$ cat src/rtl/id_ex_stage_buf.sv
// ID->EX pipeline register with valid/ready handshake, capture-time operand forwarding,
// late operand patching while stalled, flush-to-bubble and saturating performance counters.
module id_ex_stage_buf #(
    parameter int unsigned     PAYLOAD_W = 192,
    parameter int unsigned     OPND_W    = 64,
    parameter int unsigned     NUM_OPND  = 2,
    parameter int unsigned     PC_W      = 64,
    parameter logic [PC_W-1:0] RESET_PC  = 64'h0000_0000_8000_0000,
    parameter int unsigned     CNT_W     = 32
) (
    input  logic                       clk,
    input  logic                       reset,
    input  logic                       flush,
    input  logic                       in_valid,
    output logic                       in_ready,
    input  logic [PAYLOAD_W-1:0]       in_payload,
    input  logic [PC_W-1:0]            in_pc,
    input  logic [NUM_OPND*OPND_W-1:0] in_opnd,
    input  logic [NUM_OPND-1:0]        fwd_en,
    input  logic [NUM_OPND-1:0]        fwd_block,
    input  logic [NUM_OPND*OPND_W-1:0] fwd_data,
    input  logic [NUM_OPND-1:0]        upd_en,
    input  logic [NUM_OPND*OPND_W-1:0] upd_data,
    output logic                       out_valid,
    input  logic                       out_ready,
    output logic [PAYLOAD_W-1:0]       out_payload,
    output logic [PC_W-1:0]            out_pc,
    output logic [NUM_OPND*OPND_W-1:0] out_opnd,
    output logic [CNT_W-1:0]           stall_cnt,
    output logic [CNT_W-1:0]           bubble_cnt,
    output logic [CNT_W-1:0]           flush_cnt
);

    typedef enum logic {EMPTY = 1'b0, FULL = 1'b1} state_t;

    localparam logic [CNT_W-1:0] CNT_ONE = CNT_W'(1);

    state_t                       state_q, state_d;
    logic                         accept;
    logic                         hold;
    logic [NUM_OPND*OPND_W-1:0]   opnd_d;

    assign out_valid = (state_q == FULL);
    assign in_ready  = flush | ~out_valid | out_ready;
    assign accept    = in_valid & in_ready & ~flush;
    assign hold      = out_valid & ~out_ready & ~flush;

    always_comb begin
        state_d = state_q;
        if (flush)
            state_d = EMPTY;
        else if (accept)
            state_d = FULL;
        else if (out_ready)
            state_d = EMPTY;
    end

    // Capture selects forwarded data unless blocked; a held entry takes late patches instead.
    always_comb begin
        opnd_d = out_opnd;
        for (int unsigned i = 0; i < NUM_OPND; i++) begin
            if (accept)
                opnd_d[i*OPND_W +: OPND_W] = (fwd_en[i] && !fwd_block[i]) ?
                                             fwd_data[i*OPND_W +: OPND_W] :
                                             in_opnd[i*OPND_W +: OPND_W];
            else if (hold && upd_en[i])
                opnd_d[i*OPND_W +: OPND_W] = upd_data[i*OPND_W +: OPND_W];
        end
    end

    always_ff @(posedge clk) begin
        if (reset) begin
            state_q     <= EMPTY;
            out_payload <= '0;
            out_pc      <= RESET_PC;
            out_opnd    <= '0;
        end else begin
            state_q <= state_d;
            if (flush) begin
                out_payload <= '0;
                out_pc      <= RESET_PC;
                out_opnd    <= '0;
            end else begin
                if (accept) begin
                    out_payload <= in_payload;
                    out_pc      <= in_pc;
                end
                out_opnd <= opnd_d;
            end
        end
    end

    always_ff @(posedge clk) begin
        if (reset) begin
            stall_cnt  <= '0;
            bubble_cnt <= '0;
            flush_cnt  <= '0;
        end else begin
            if (out_valid && !out_ready && stall_cnt != '1)
                stall_cnt <= stall_cnt + CNT_ONE;
            if (!out_valid && bubble_cnt != '1)
                bubble_cnt <= bubble_cnt + CNT_ONE;
            if (flush && out_valid && flush_cnt != '1)
                flush_cnt <= flush_cnt + CNT_ONE;
        end
    end

endmodule
$ cat config.mk
export PLATFORM = asap7
export DESIGN_NAME = id_ex_stage_buf
export DESIGN_NICKNAME = d
export VERILOG_FILES = /design/src/rtl/id_ex_stage_buf.sv
export SDC_FILE = /design/constraint.sdc
export NUM_CORES = 1
export LEC_CHECK = 0
export ABC_CLOCK_PERIOD_IN_PS = 270
export BUFFER_PORTS_ARGS = -buffer_cell BUFx3_ASAP7_75t_R
export CORE_AREA = 1.5 1.5 37 37.2
export CORNER = BC
export DETAILED_ROUTE_END_ITERATION = 6
export DIE_AREA = 0 0 38.5 38.7
export SLEW_MARGIN = 20
export SYNTH_ARGS = -nofsm -noshare
export SYNTH_HDL_FRONTEND = slang
export SYNTH_SLANG_ARGS = --single-unit
$ cat constraint.sdc
# times in ps, capacitances in fF
create_clock -name clk -period 270 [get_ports clk]
set_input_delay 54 -clock clk [delete_from_list [all_inputs] [get_ports clk]]
set_output_delay 54 -clock clk [all_outputs]
set_load 1 [all_outputs]
==> flow_summary.toml, run 1 <==
[route]
vias = 34500
wl_m3_microns = 6350
drc_errors = 0
vias_per_cell = 7.24
wl_m2_microns = 5500
wl_microns = 15400
firstDrtPassIters = 4
drt-initial-drc-count = 935
ant_nets = 0
wl_per_cell_microns = 3.23
m4_length_microns = 2590

[run]
maxCapViolCount = 0

[worst_setup_path]
startpoint_type = "flip-flop"
cp.required_ps = 216
critPathTopFamily = "buffers and inverters"
cp_slowest_cell = "DFFHQNx1"
crit_fanout = 14
slowest_delay_ps = 44
end_kind = "output pin"
crit_path_cell_trace = "BUFx6f -> NOR2x1 -> AND2x2 -> INVx1 -> BUFx3"
path_buf_inv = 3
crit_type = "flip-flop to output pin"
cp.arrival_ps = 203

[sta]
slew_violations = 0
period_share = 0.952
finalWorstSetupSlack_ps = 12.9
finalHoldWorstSlack_ps = 8.75
final.min_clock_period_ps = 257
fin_setup_tns_ps = 0
fmax_ghz = 3.89
max-slew-margin-rel = 0.300
fin_worst_skew_ps = 9.43
setup_viol = 0
tightest_slew_ps = 224
rsz0062_at_grt = "no"
hold_violations = 0

[finish]
regArea_sq_um = 140
multi_input_area_sq_um = 168
antennaDiodeCount = 0
nNetsFinal = 5066
fin_util = 0.397
syn_to_final_growth_pct = 44.0
n_fill_cell = 6049
drive_gt1_frac = 0.570
stdcell_area_sq_um = 499

[outcome]
status = "completed"

[placement]
dpl.hpwl_microns = 12400
numPortBuffers = 1132
place.gp.congestion = 0.616
dp_worst_setup_slack_ps = 24.7
placed_cell_area_sq_um = 448

[worst_hold_path]
hp-class = "input port to flip-flop"

[logic_synthesis]
synth_top_area_frac = 0.405
synth.distinct_cells = 35
synth_comb_area_leader = "compound AO/OA/AOI/OAI gates"
yosys_warnings = 1
synthesis.nets = 3519
synth_seq_cells = 481
synth_compound_area_frac = 0.246
synth_common_cells = "492 x INVx1, 481 x DFFHQNx1, 396 x OA211x2, 265 x NAND2x1, 214 x BUFx2"
synthAdderAreaFrac = 0
postSynthAreaPerCell_sq_um = 0.121
synth_top_area_cell = "DFFHQNx1"
synth.most_common_cell = "INVx1"
synth_top_flop_cell = "DFFHQNx1"
synth_cells = 2868
syn-cell-area_sq_um = 346
synthArstFlopShare = 0
synth_area_leaders = "DFFHQNx1 40%, OA211x2 13%, NAND2x1 6.7%"
synthXorXnorAreaFrac = 0.00231
synth-simple-area-share = 0.235
ys_seq_area_frac = 0.405

[floorplanning]
core.rowCount = 131
die-area_sq_um = 1490
ios = 1133
placeableCoreArea_sq_um = 1250
fp.dieH_microns = 38.7
start_util = 0.276
die_w_microns = 38.5

[power]
ir_worst_vdd_mv = 5.89
total_leakage_power_uw = 0.340
power_density_nw_per_um2 = 13000

[grt]
grt_usage = 0.117
grt_max_degree = 90
grt_pass1_wl_microns = 20900
grt-ovfl-total = 0
grt_pass1_vias = 30400

[clock_tree]
cts_tree = "done"
cts-root-buf = "BUFx8"
clock_sinks = 481
clock_latency_ps = 80
h-tree-depth = 1
clock_path_buffers = 3
cts_buffers = 28
cts.clk_slew.worst_paths_ps = 14
logic make-up after synthesis:
kind of cell,count (synthesis)
AOI/OAI and AO/OA,765
xor gates and xnor gates,5
buffers and inverters,718
DFF,481
and+or+nand+nor,899
metrics by stage:
stage / std cells / power, uW
5_1_grt: 4764 / 6600
4_1_cts: 4764 / 6490
3_5_place_dp: 4191 / 4110
2_1_floorplan: 2868 / 3570
3_3_place_gp: 4191 / 4110
6_report: 4764 / 6460
layout by cell type, fill, tap and decap left out, drive strengths merged, types with 45 or more instances in the layout:
| master | synthesis | routed |
|---|---|---|
| AND3 | 167 | 167 |
| AO21 | 157 | 157 |
| BUF | 226 | 1787 |
| DFFHQN | 481 | 481 |
| INV | 492 | 496 |
| NAND2 | 265 | 265 |
| NOR2 | 162 | 162 |
| OA21 | 148 | 148 |
| OA211 | 396 | 396 |
| OR2 | 147 | 147 |
| OR3 | 54 | 54 |
| OR4 | 45 | 45 |
flip-flops by register name, indices dropped and copies added, names as in the netlist:
| name | flops |
|---|---|
| out_payload | 192 |
| flush_cnt | 32 |
| out_valid | 1 |
| bubble_cnt | 32 |
| out_pc | 64 |
| stall_cnt | 32 |
| out_opnd | 128 |
what timing repair did:
action,4_1_cts,5_1_grt
endpoints found under the setup margin,1,1
hold buffers,522,0
setup buffers,0,0
gates resized for setup,1,1
endpoints found under the hold margin,258,0
power breakdown:
group	internal, uW	total (uW)	switching, uW
logic	796	1350	558
registers	2790	2860	66.4
clock network	1210	2250	1040
final cells by class:
class / count / area share
multi-input combinational: 1669 / 0.337
timing repair buffer: 1743 / 0.294
sequential: 481 / 0.281
inverter: 492 / 0.0432
clock buffer: 44 / 0.0228
tap: 328 / 0.0192
clock inverter: 7 / 0.00266
metal layers:
metal,global-route usage,vias up,part of all wire
M1,-,12600,-
M2,0.260,18200,0.36
M3,0.208,2991,0.41
M4,0.0712,669,0.17
M5,0.0388,6,0.062
M6,0.000989,0,0.00084
M7,0.0000373,-,0
worst min-delay path, stage by stage:
cell and delay, ps:
BUFx2 11, BUFx3 11, OA211x2 21
worst paths after layout:
path,startpoint,endpoint,slack (ps),cells past startpoint
worst max register to register,out_valid$_SDFFE_PP0P_,out_payload[124]$_SDFFE_PP0P_,22,5
worst min-delay path,in_payload[20],out_payload[20]$_SDFFE_PP0P_,9,3
worst min register to register,bubble_cnt[31]$_SDFFE_PP0P_,bubble_cnt[31]$_SDFFE_PP0P_,39,1
worst max-delay path,out_valid$_SDFFE_PP0P_,in_ready,13,5
(Power assumes the default switching activity.)
==> run 2, diff against run 1 <==
- CORE_AREA: 1.5 1.5 37 37.2 -> 1.5 1.5 37.7 37.9
- CTS_BUF_LIST: default -> BUFx8_ASAP7_75t_R
- DIE_AREA: 0 0 38.5 38.7 -> 0 0 39.2 39.4
- TNS_END_PERCENT: default -> 10
==> flow_summary.toml, run 2 (synthesis results as in run 1) <==
[sta]
max-slew-margin-rel = 0.526
fin_setup_tns_ps = 0
period_share = 0.909
setup_viol = 0
fin_worst_skew_ps = 5.60
tightest_slew_ps = 152
final.min_clock_period_ps = 245
rsz0062_at_grt = "no"
slew_violations = 0
hold_violations = 0
finalWorstSetupSlack_ps = 24.7
fmax_ghz = 4.08
finalHoldWorstSlack_ps = 11.2

[placement]
post-place-cells = 4188
dp_worst_setup_slack_ps = 19.2
placed_cell_area_sq_um = 447
place.gp.congestion = 0.630
dpl.hpwl_microns = 11900
numPortBuffers = 1132

[worst_setup_path]
cp.required_ps = 338
cp.arrival_ps = 313
worst-r2r-cell-count = 6
worstReg2RegEnd = "out_opnd[102]$_SDFFE_PP0P_"
crit_path_cell_trace = "OAI21x1 -> NOR2x2 -> BUFx3 -> OR2x2 -> OA211x2 -> OA21x2"
startpoint_type = "flip-flop"
reg2reg_from = "out_valid$_SDFFE_PP0P_"
crit_fanout = 72
rrSetupSlack_ps = 25
crit_type = "flip-flop to flip-flop"
slowest_delay_ps = 51
end_kind = "flip-flop"
cp_slowest_cell = "BUFx3"

[route]
ant_nets = 0
wl_microns = 14800
wl_per_cell_microns = 3.22
drc_errors = 0
vias = 32800
drt-initial-drc-count = 822
vias_per_cell = 7.13
firstDrtPassIters = 4

[clock_tree]
clock_sinks = 481
clock_path_buffers = 3
cts.clk_slew.worst_paths_ps = 12
h-tree-depth = 2
cts_tree = "done"
cts_buffers = 59
cts-root-buf = "BUFx8"
clock_latency_ps = 74

[floorplanning]
die-area_sq_um = 1540
core.rowCount = 134
fp.dieH_microns = 39.4
die_w_microns = 39.2
placeableCoreArea_sq_um = 1310
ios = 1133
start_util = 0.265

[finish]
syn_to_final_growth_pct = 39.9
final_common_cell = "BUFx3"
stdcell_area_sq_um = 485
largest_register_ffs = 192
n_fill_cell = 6272
top_register = "out_payload"
drive_gt1_frac = 0.548
nNetsFinal = 4873
antennaDiodeCount = 0
layout_common_cells = "1179 x BUFx3, 512 x INVx1, 481 x DFFHQNx1, 396 x OA211x2, 309 x BUFx2"
reg.largest.list = "out_payload (192), out_opnd (128), out_pc (64)"
fin_cells = 4601

[grt]
grt_usage = 0.109
grt_max_degree = 86
grt_pass1_vias = 29100
grt_pass1_wl_microns = 20200
grt-ovfl-total = 0

[outcome]
status = "completed"

[worst_hold_path]
min_from = "in_payload[42]"
hp-class = "input port to flip-flop"
hold_end = "out_payload[42]$_SDFFE_PP0P_"
hold_depth = 3

[run]
maxCapViolCount = 0

[power]
power_density_nw_per_um2 = 13300
ir_worst_vdd_mv = 4.96
total_leakage_power_uw = 0.330
[run 2: worst max-delay path by stage]
stage,from,to,slack [ps],cells past startpoint
floorplan,flush_cnt[6]$_SDFFE_PP0P_,flush_cnt[25]$_SDFFE_PP0P_,42,6
global placement,out_ready,out_opnd[59]$_SDFFE_PP0P_,20,7
detailed placement,out_ready,out_opnd[58]$_SDFFE_PP0P_,19,7
CTS,out_valid$_SDFFE_PP0P_,out_valid,13,3
global route,out_valid$_SDFFE_PP0P_,out_valid,12,3
finish,out_valid$_SDFFE_PP0P_,out_opnd[102]$_SDFFE_PP0P_,25,6
[run 2: per-layer routing]
metal	GRT usage	wire, microns	vias up
M1	-	-	12300
M6	0	1	6
M3	0.184	5860	2692
M4	0.0833	2710	704
M7	0	0	-
M2	0.229	5150	17100
M5	0.0470	1100	16
[run 2: stage by stage]
stage | power (uW) | util
global route | 6630 | 0.370
global placement | 4110 | 0.342
finish | 6450 | 0.370
detailed placement | 4110 | 0.342
CTS | 6480 | 0.370
floorplan | 3570 | -
[run 2: worst max-delay path, delay by kind of cell (launching register included)]
kind,cells,cell delay [ps]
AOI/OAI and AO/OA,3,68
DFF,1,49
buffers and inverters,1,51
and+or+nand+nor,2,50
[run 2: power breakdown]
group / total [uW] / internal, uW / switching, uW
Sequential: 2870 / 2800 / 66.5
Combinational: 1280 / 747 / 532
Clock: 2310 / 1270 / 1040
Total: 6450 / 4820 / 1640
[run 2: what timing repair did]
item / 4_1_cts / 5_1_grt
setup buffers: 0 / 0
hold endpoints to repair: 264 / 0
gates resized for setup: 0 / 0
hold buffers: 309 / 0
[run 2: area by class of cell]
cell class / instances / area, sq um / area share
clock buffer: 74 / 12.9 / 0.0267
clock inverter: 30 / 1.85 / 0.00382
inverter: 492 / 21.5 / 0.0444
multi-input combinational: 1669 / 168 / 0.346
sequential: 481 / 140 / 0.289
tap: 336 / 9.80 / 0.0202
timing repair buffer: 1519 / 130 / 0.269
==> run 3, diff against run 2 <==
- GPL_TIMING_DRIVEN: default -> 0
==> flow_summary.toml, run 3 (synthesis results as in run 1) <==
[placement]
place.gp.congestion = 0.662
numPortBuffers = 1132
dp_worst_setup_slack_ps = -39.6
dpl.hpwl_microns = 13900
placed_cell_area_sq_um = 455

[finish]
nNetsFinal = 5029
reg.largest.list = "out_payload (192), out_opnd (128), out_pc (64)"
stdcell_area_sq_um = 494
drive_gt1_frac = 0.563
antennaDiodeCount = 0
n_fill_cell = 6486
syn_to_final_growth_pct = 42.6
final_common_cell = "BUFx3"
top_register = "out_payload"
layout_common_cells = "1138 x BUFx3, 527 x BUFx2, 511 x INVx1, 481 x DFFHQNx1, 396 x OA211x2"
largest_register_ffs = 192

[power]
power.share.sequential = 0.433
power_density_nw_per_um2 = 13400
power.share.clock = 0.365
total_leakage_power_uw = 0.334
p_sw_uw = 1720
power_frac_comb = 0.202
ir_worst_vdd_mv = 4.05
p_int_uw = 4910
switching_share = 0.259

[clock_tree]
clock_path_buffers = 3
h-tree-depth = 2
cts_tree = "done"
cts.clk_slew.worst_paths_ps = 13
clock_sinks = 481
cts_buffers = 60
cts-root-buf = "BUFx8"
clock_latency_ps = 76

[worst_hold_path]
hp-class = "input port to flip-flop"

[floorplanning]
ios = 1133
start_util = 0.265
die_w_microns = 39.2
core.rowCount = 134
fp.dieH_microns = 39.4
placeableCoreArea_sq_um = 1310
die-area_sq_um = 1540

[grt]
grt_pass1_vias = 30900
grt_usage = 0.123
grt_max_degree = 17
grt_pass1_wl_microns = 22300
grt-ovfl-total = 0

[sta]
hold_violations = 0
fin_setup_tns_ps = 0
setup_viol = 0
final.min_clock_period_ps = 255
fin_worst_skew_ps = 8.19
fmax_ghz = 3.92
period_share = 0.945
slew_violations = 0
finalWorstSetupSlack_ps = 15.0
rsz0062_at_grt = "no"
tightest_slew_ps = 73.4
max-slew-margin-rel = 0.771

[route]
wl_per_cell_microns = 3.49
vias = 34600
ant_nets = 0
wl_microns = 16600
drc_errors = 0
drt-initial-drc-count = 701
vias_per_cell = 7.27
firstDrtPassIters = 4

[worst_setup_path]
slowest_delay_ps = 36
startpoint_type = "flip-flop"
end_kind = "flip-flop"
cp.required_ps = 339
crit_fanout = 10
cp.arrival_ps = 324
crit_path_cell_trace = "BUFx4f -> OAI21x1 -> BUFx4f -> NOR2x2 -> BUFx2 -> BUFx2 -> OR2x2 -> OA211x2 -> OA21x2"
cp_slowest_cell = "DFFHQNx1"
crit_type = "flip-flop to flip-flop"

[outcome]
status = "completed"

[run]
maxCapViolCount = 0
run 3: cell types whose count changed in the layout (fill, tap and decap cells not counted), moves of 3 or more:
cell / change
BUFx2: +218
BUFx6f: -25
BUFx8: +5
BUFx4f: +3
BUFx3: -41
run 3: power by group through the flow:
stage	sequential [uW]	clock, uW	combinational (uW)
detailed placement	2950	0	1220
finish	2870	2420	1340
CTS	2870	2430	1330
floorplan	2940	0	634
global placement	2950	0	1210
global route	2870	2530	1390
run 3: cell type report:
class | instances | area, sq um | share of cell area
plain buffers | 226 | 17.1 | 0.0346
clock buffers | 79 | 13.8 | 0.0280
clock inverters | 28 | 1.59 | 0.00322
inverters | 492 | 21.5 | 0.0436
multi-input cells | 1669 | 168 | 0.340
flip-flops and latches | 481 | 140 | 0.284
well taps | 336 | 9.80 | 0.0198
repair buffers | 1448 | 122 | 0.247
run 3: final timing paths:
kind | from | end | slack, ps | cells past startpoint
worst max register to register | out_valid$_SDFFE_PP0P_ | out_opnd[120]$_SDFFE_PP0P_ | 15 | 9
worst min-delay path | in_pc[13] | out_pc[13]$_SDFFE_PP0P_ | 10 | 3
worst max-delay path | out_valid$_SDFFE_PP0P_ | out_opnd[120]$_SDFFE_PP0P_ | 15 | 9
worst min register to register | flush_cnt[31]$_SDFFE_PP0P_ | flush_cnt[31]$_SDFFE_PP0P_ | 39 | 1
run 3: repair_timing:
item                       4_1_cts  5_1_grt
hold buffers                   316        0
setup buffers                    0        0
gates resized for setup          3        4
pin swaps                        6        1
hold endpoints to repair       258        0
setup endpoints to repair       17        6
run 3: through the flow:
step            util  power, uW  hold WS, ps  instances
3_5_place_dp   0.348       4160         38.4       4336
4_1_cts        0.377       6640       0.0207       4759
3_3_place_gp   0.348       4160         38.4       4336
6_report       0.377       6620         9.59       4759
5_1_grt        0.377       6790         2.88       4759
2_1_floorplan      -       3570         36.5       2868
run 3: worst max-delay path: cells and delay by family (launching register included):
family	cells	cell delay [ps]
AOI/OAI and AO/OA	3	57
DFF	1	36
buffers and inverters	4	101
and+or+nand+nor	2	39
run 3: routing by layer:
metal | wire (microns) | up-vias | global-route usage | share of wire
M1 | - | 12600 | - | -
M2 | 5630 | 18100 | 0.254 | 0.34
M3 | 6890 | 3190 | 0.220 | 0.41
M4 | 3020 | 771 | 0.0887 | 0.18
M5 | 1080 | 8 | 0.0459 | 0.065
M6 | 4 | 0 | 0 | 0.00024
M7 | 0 | - | 0 | 0
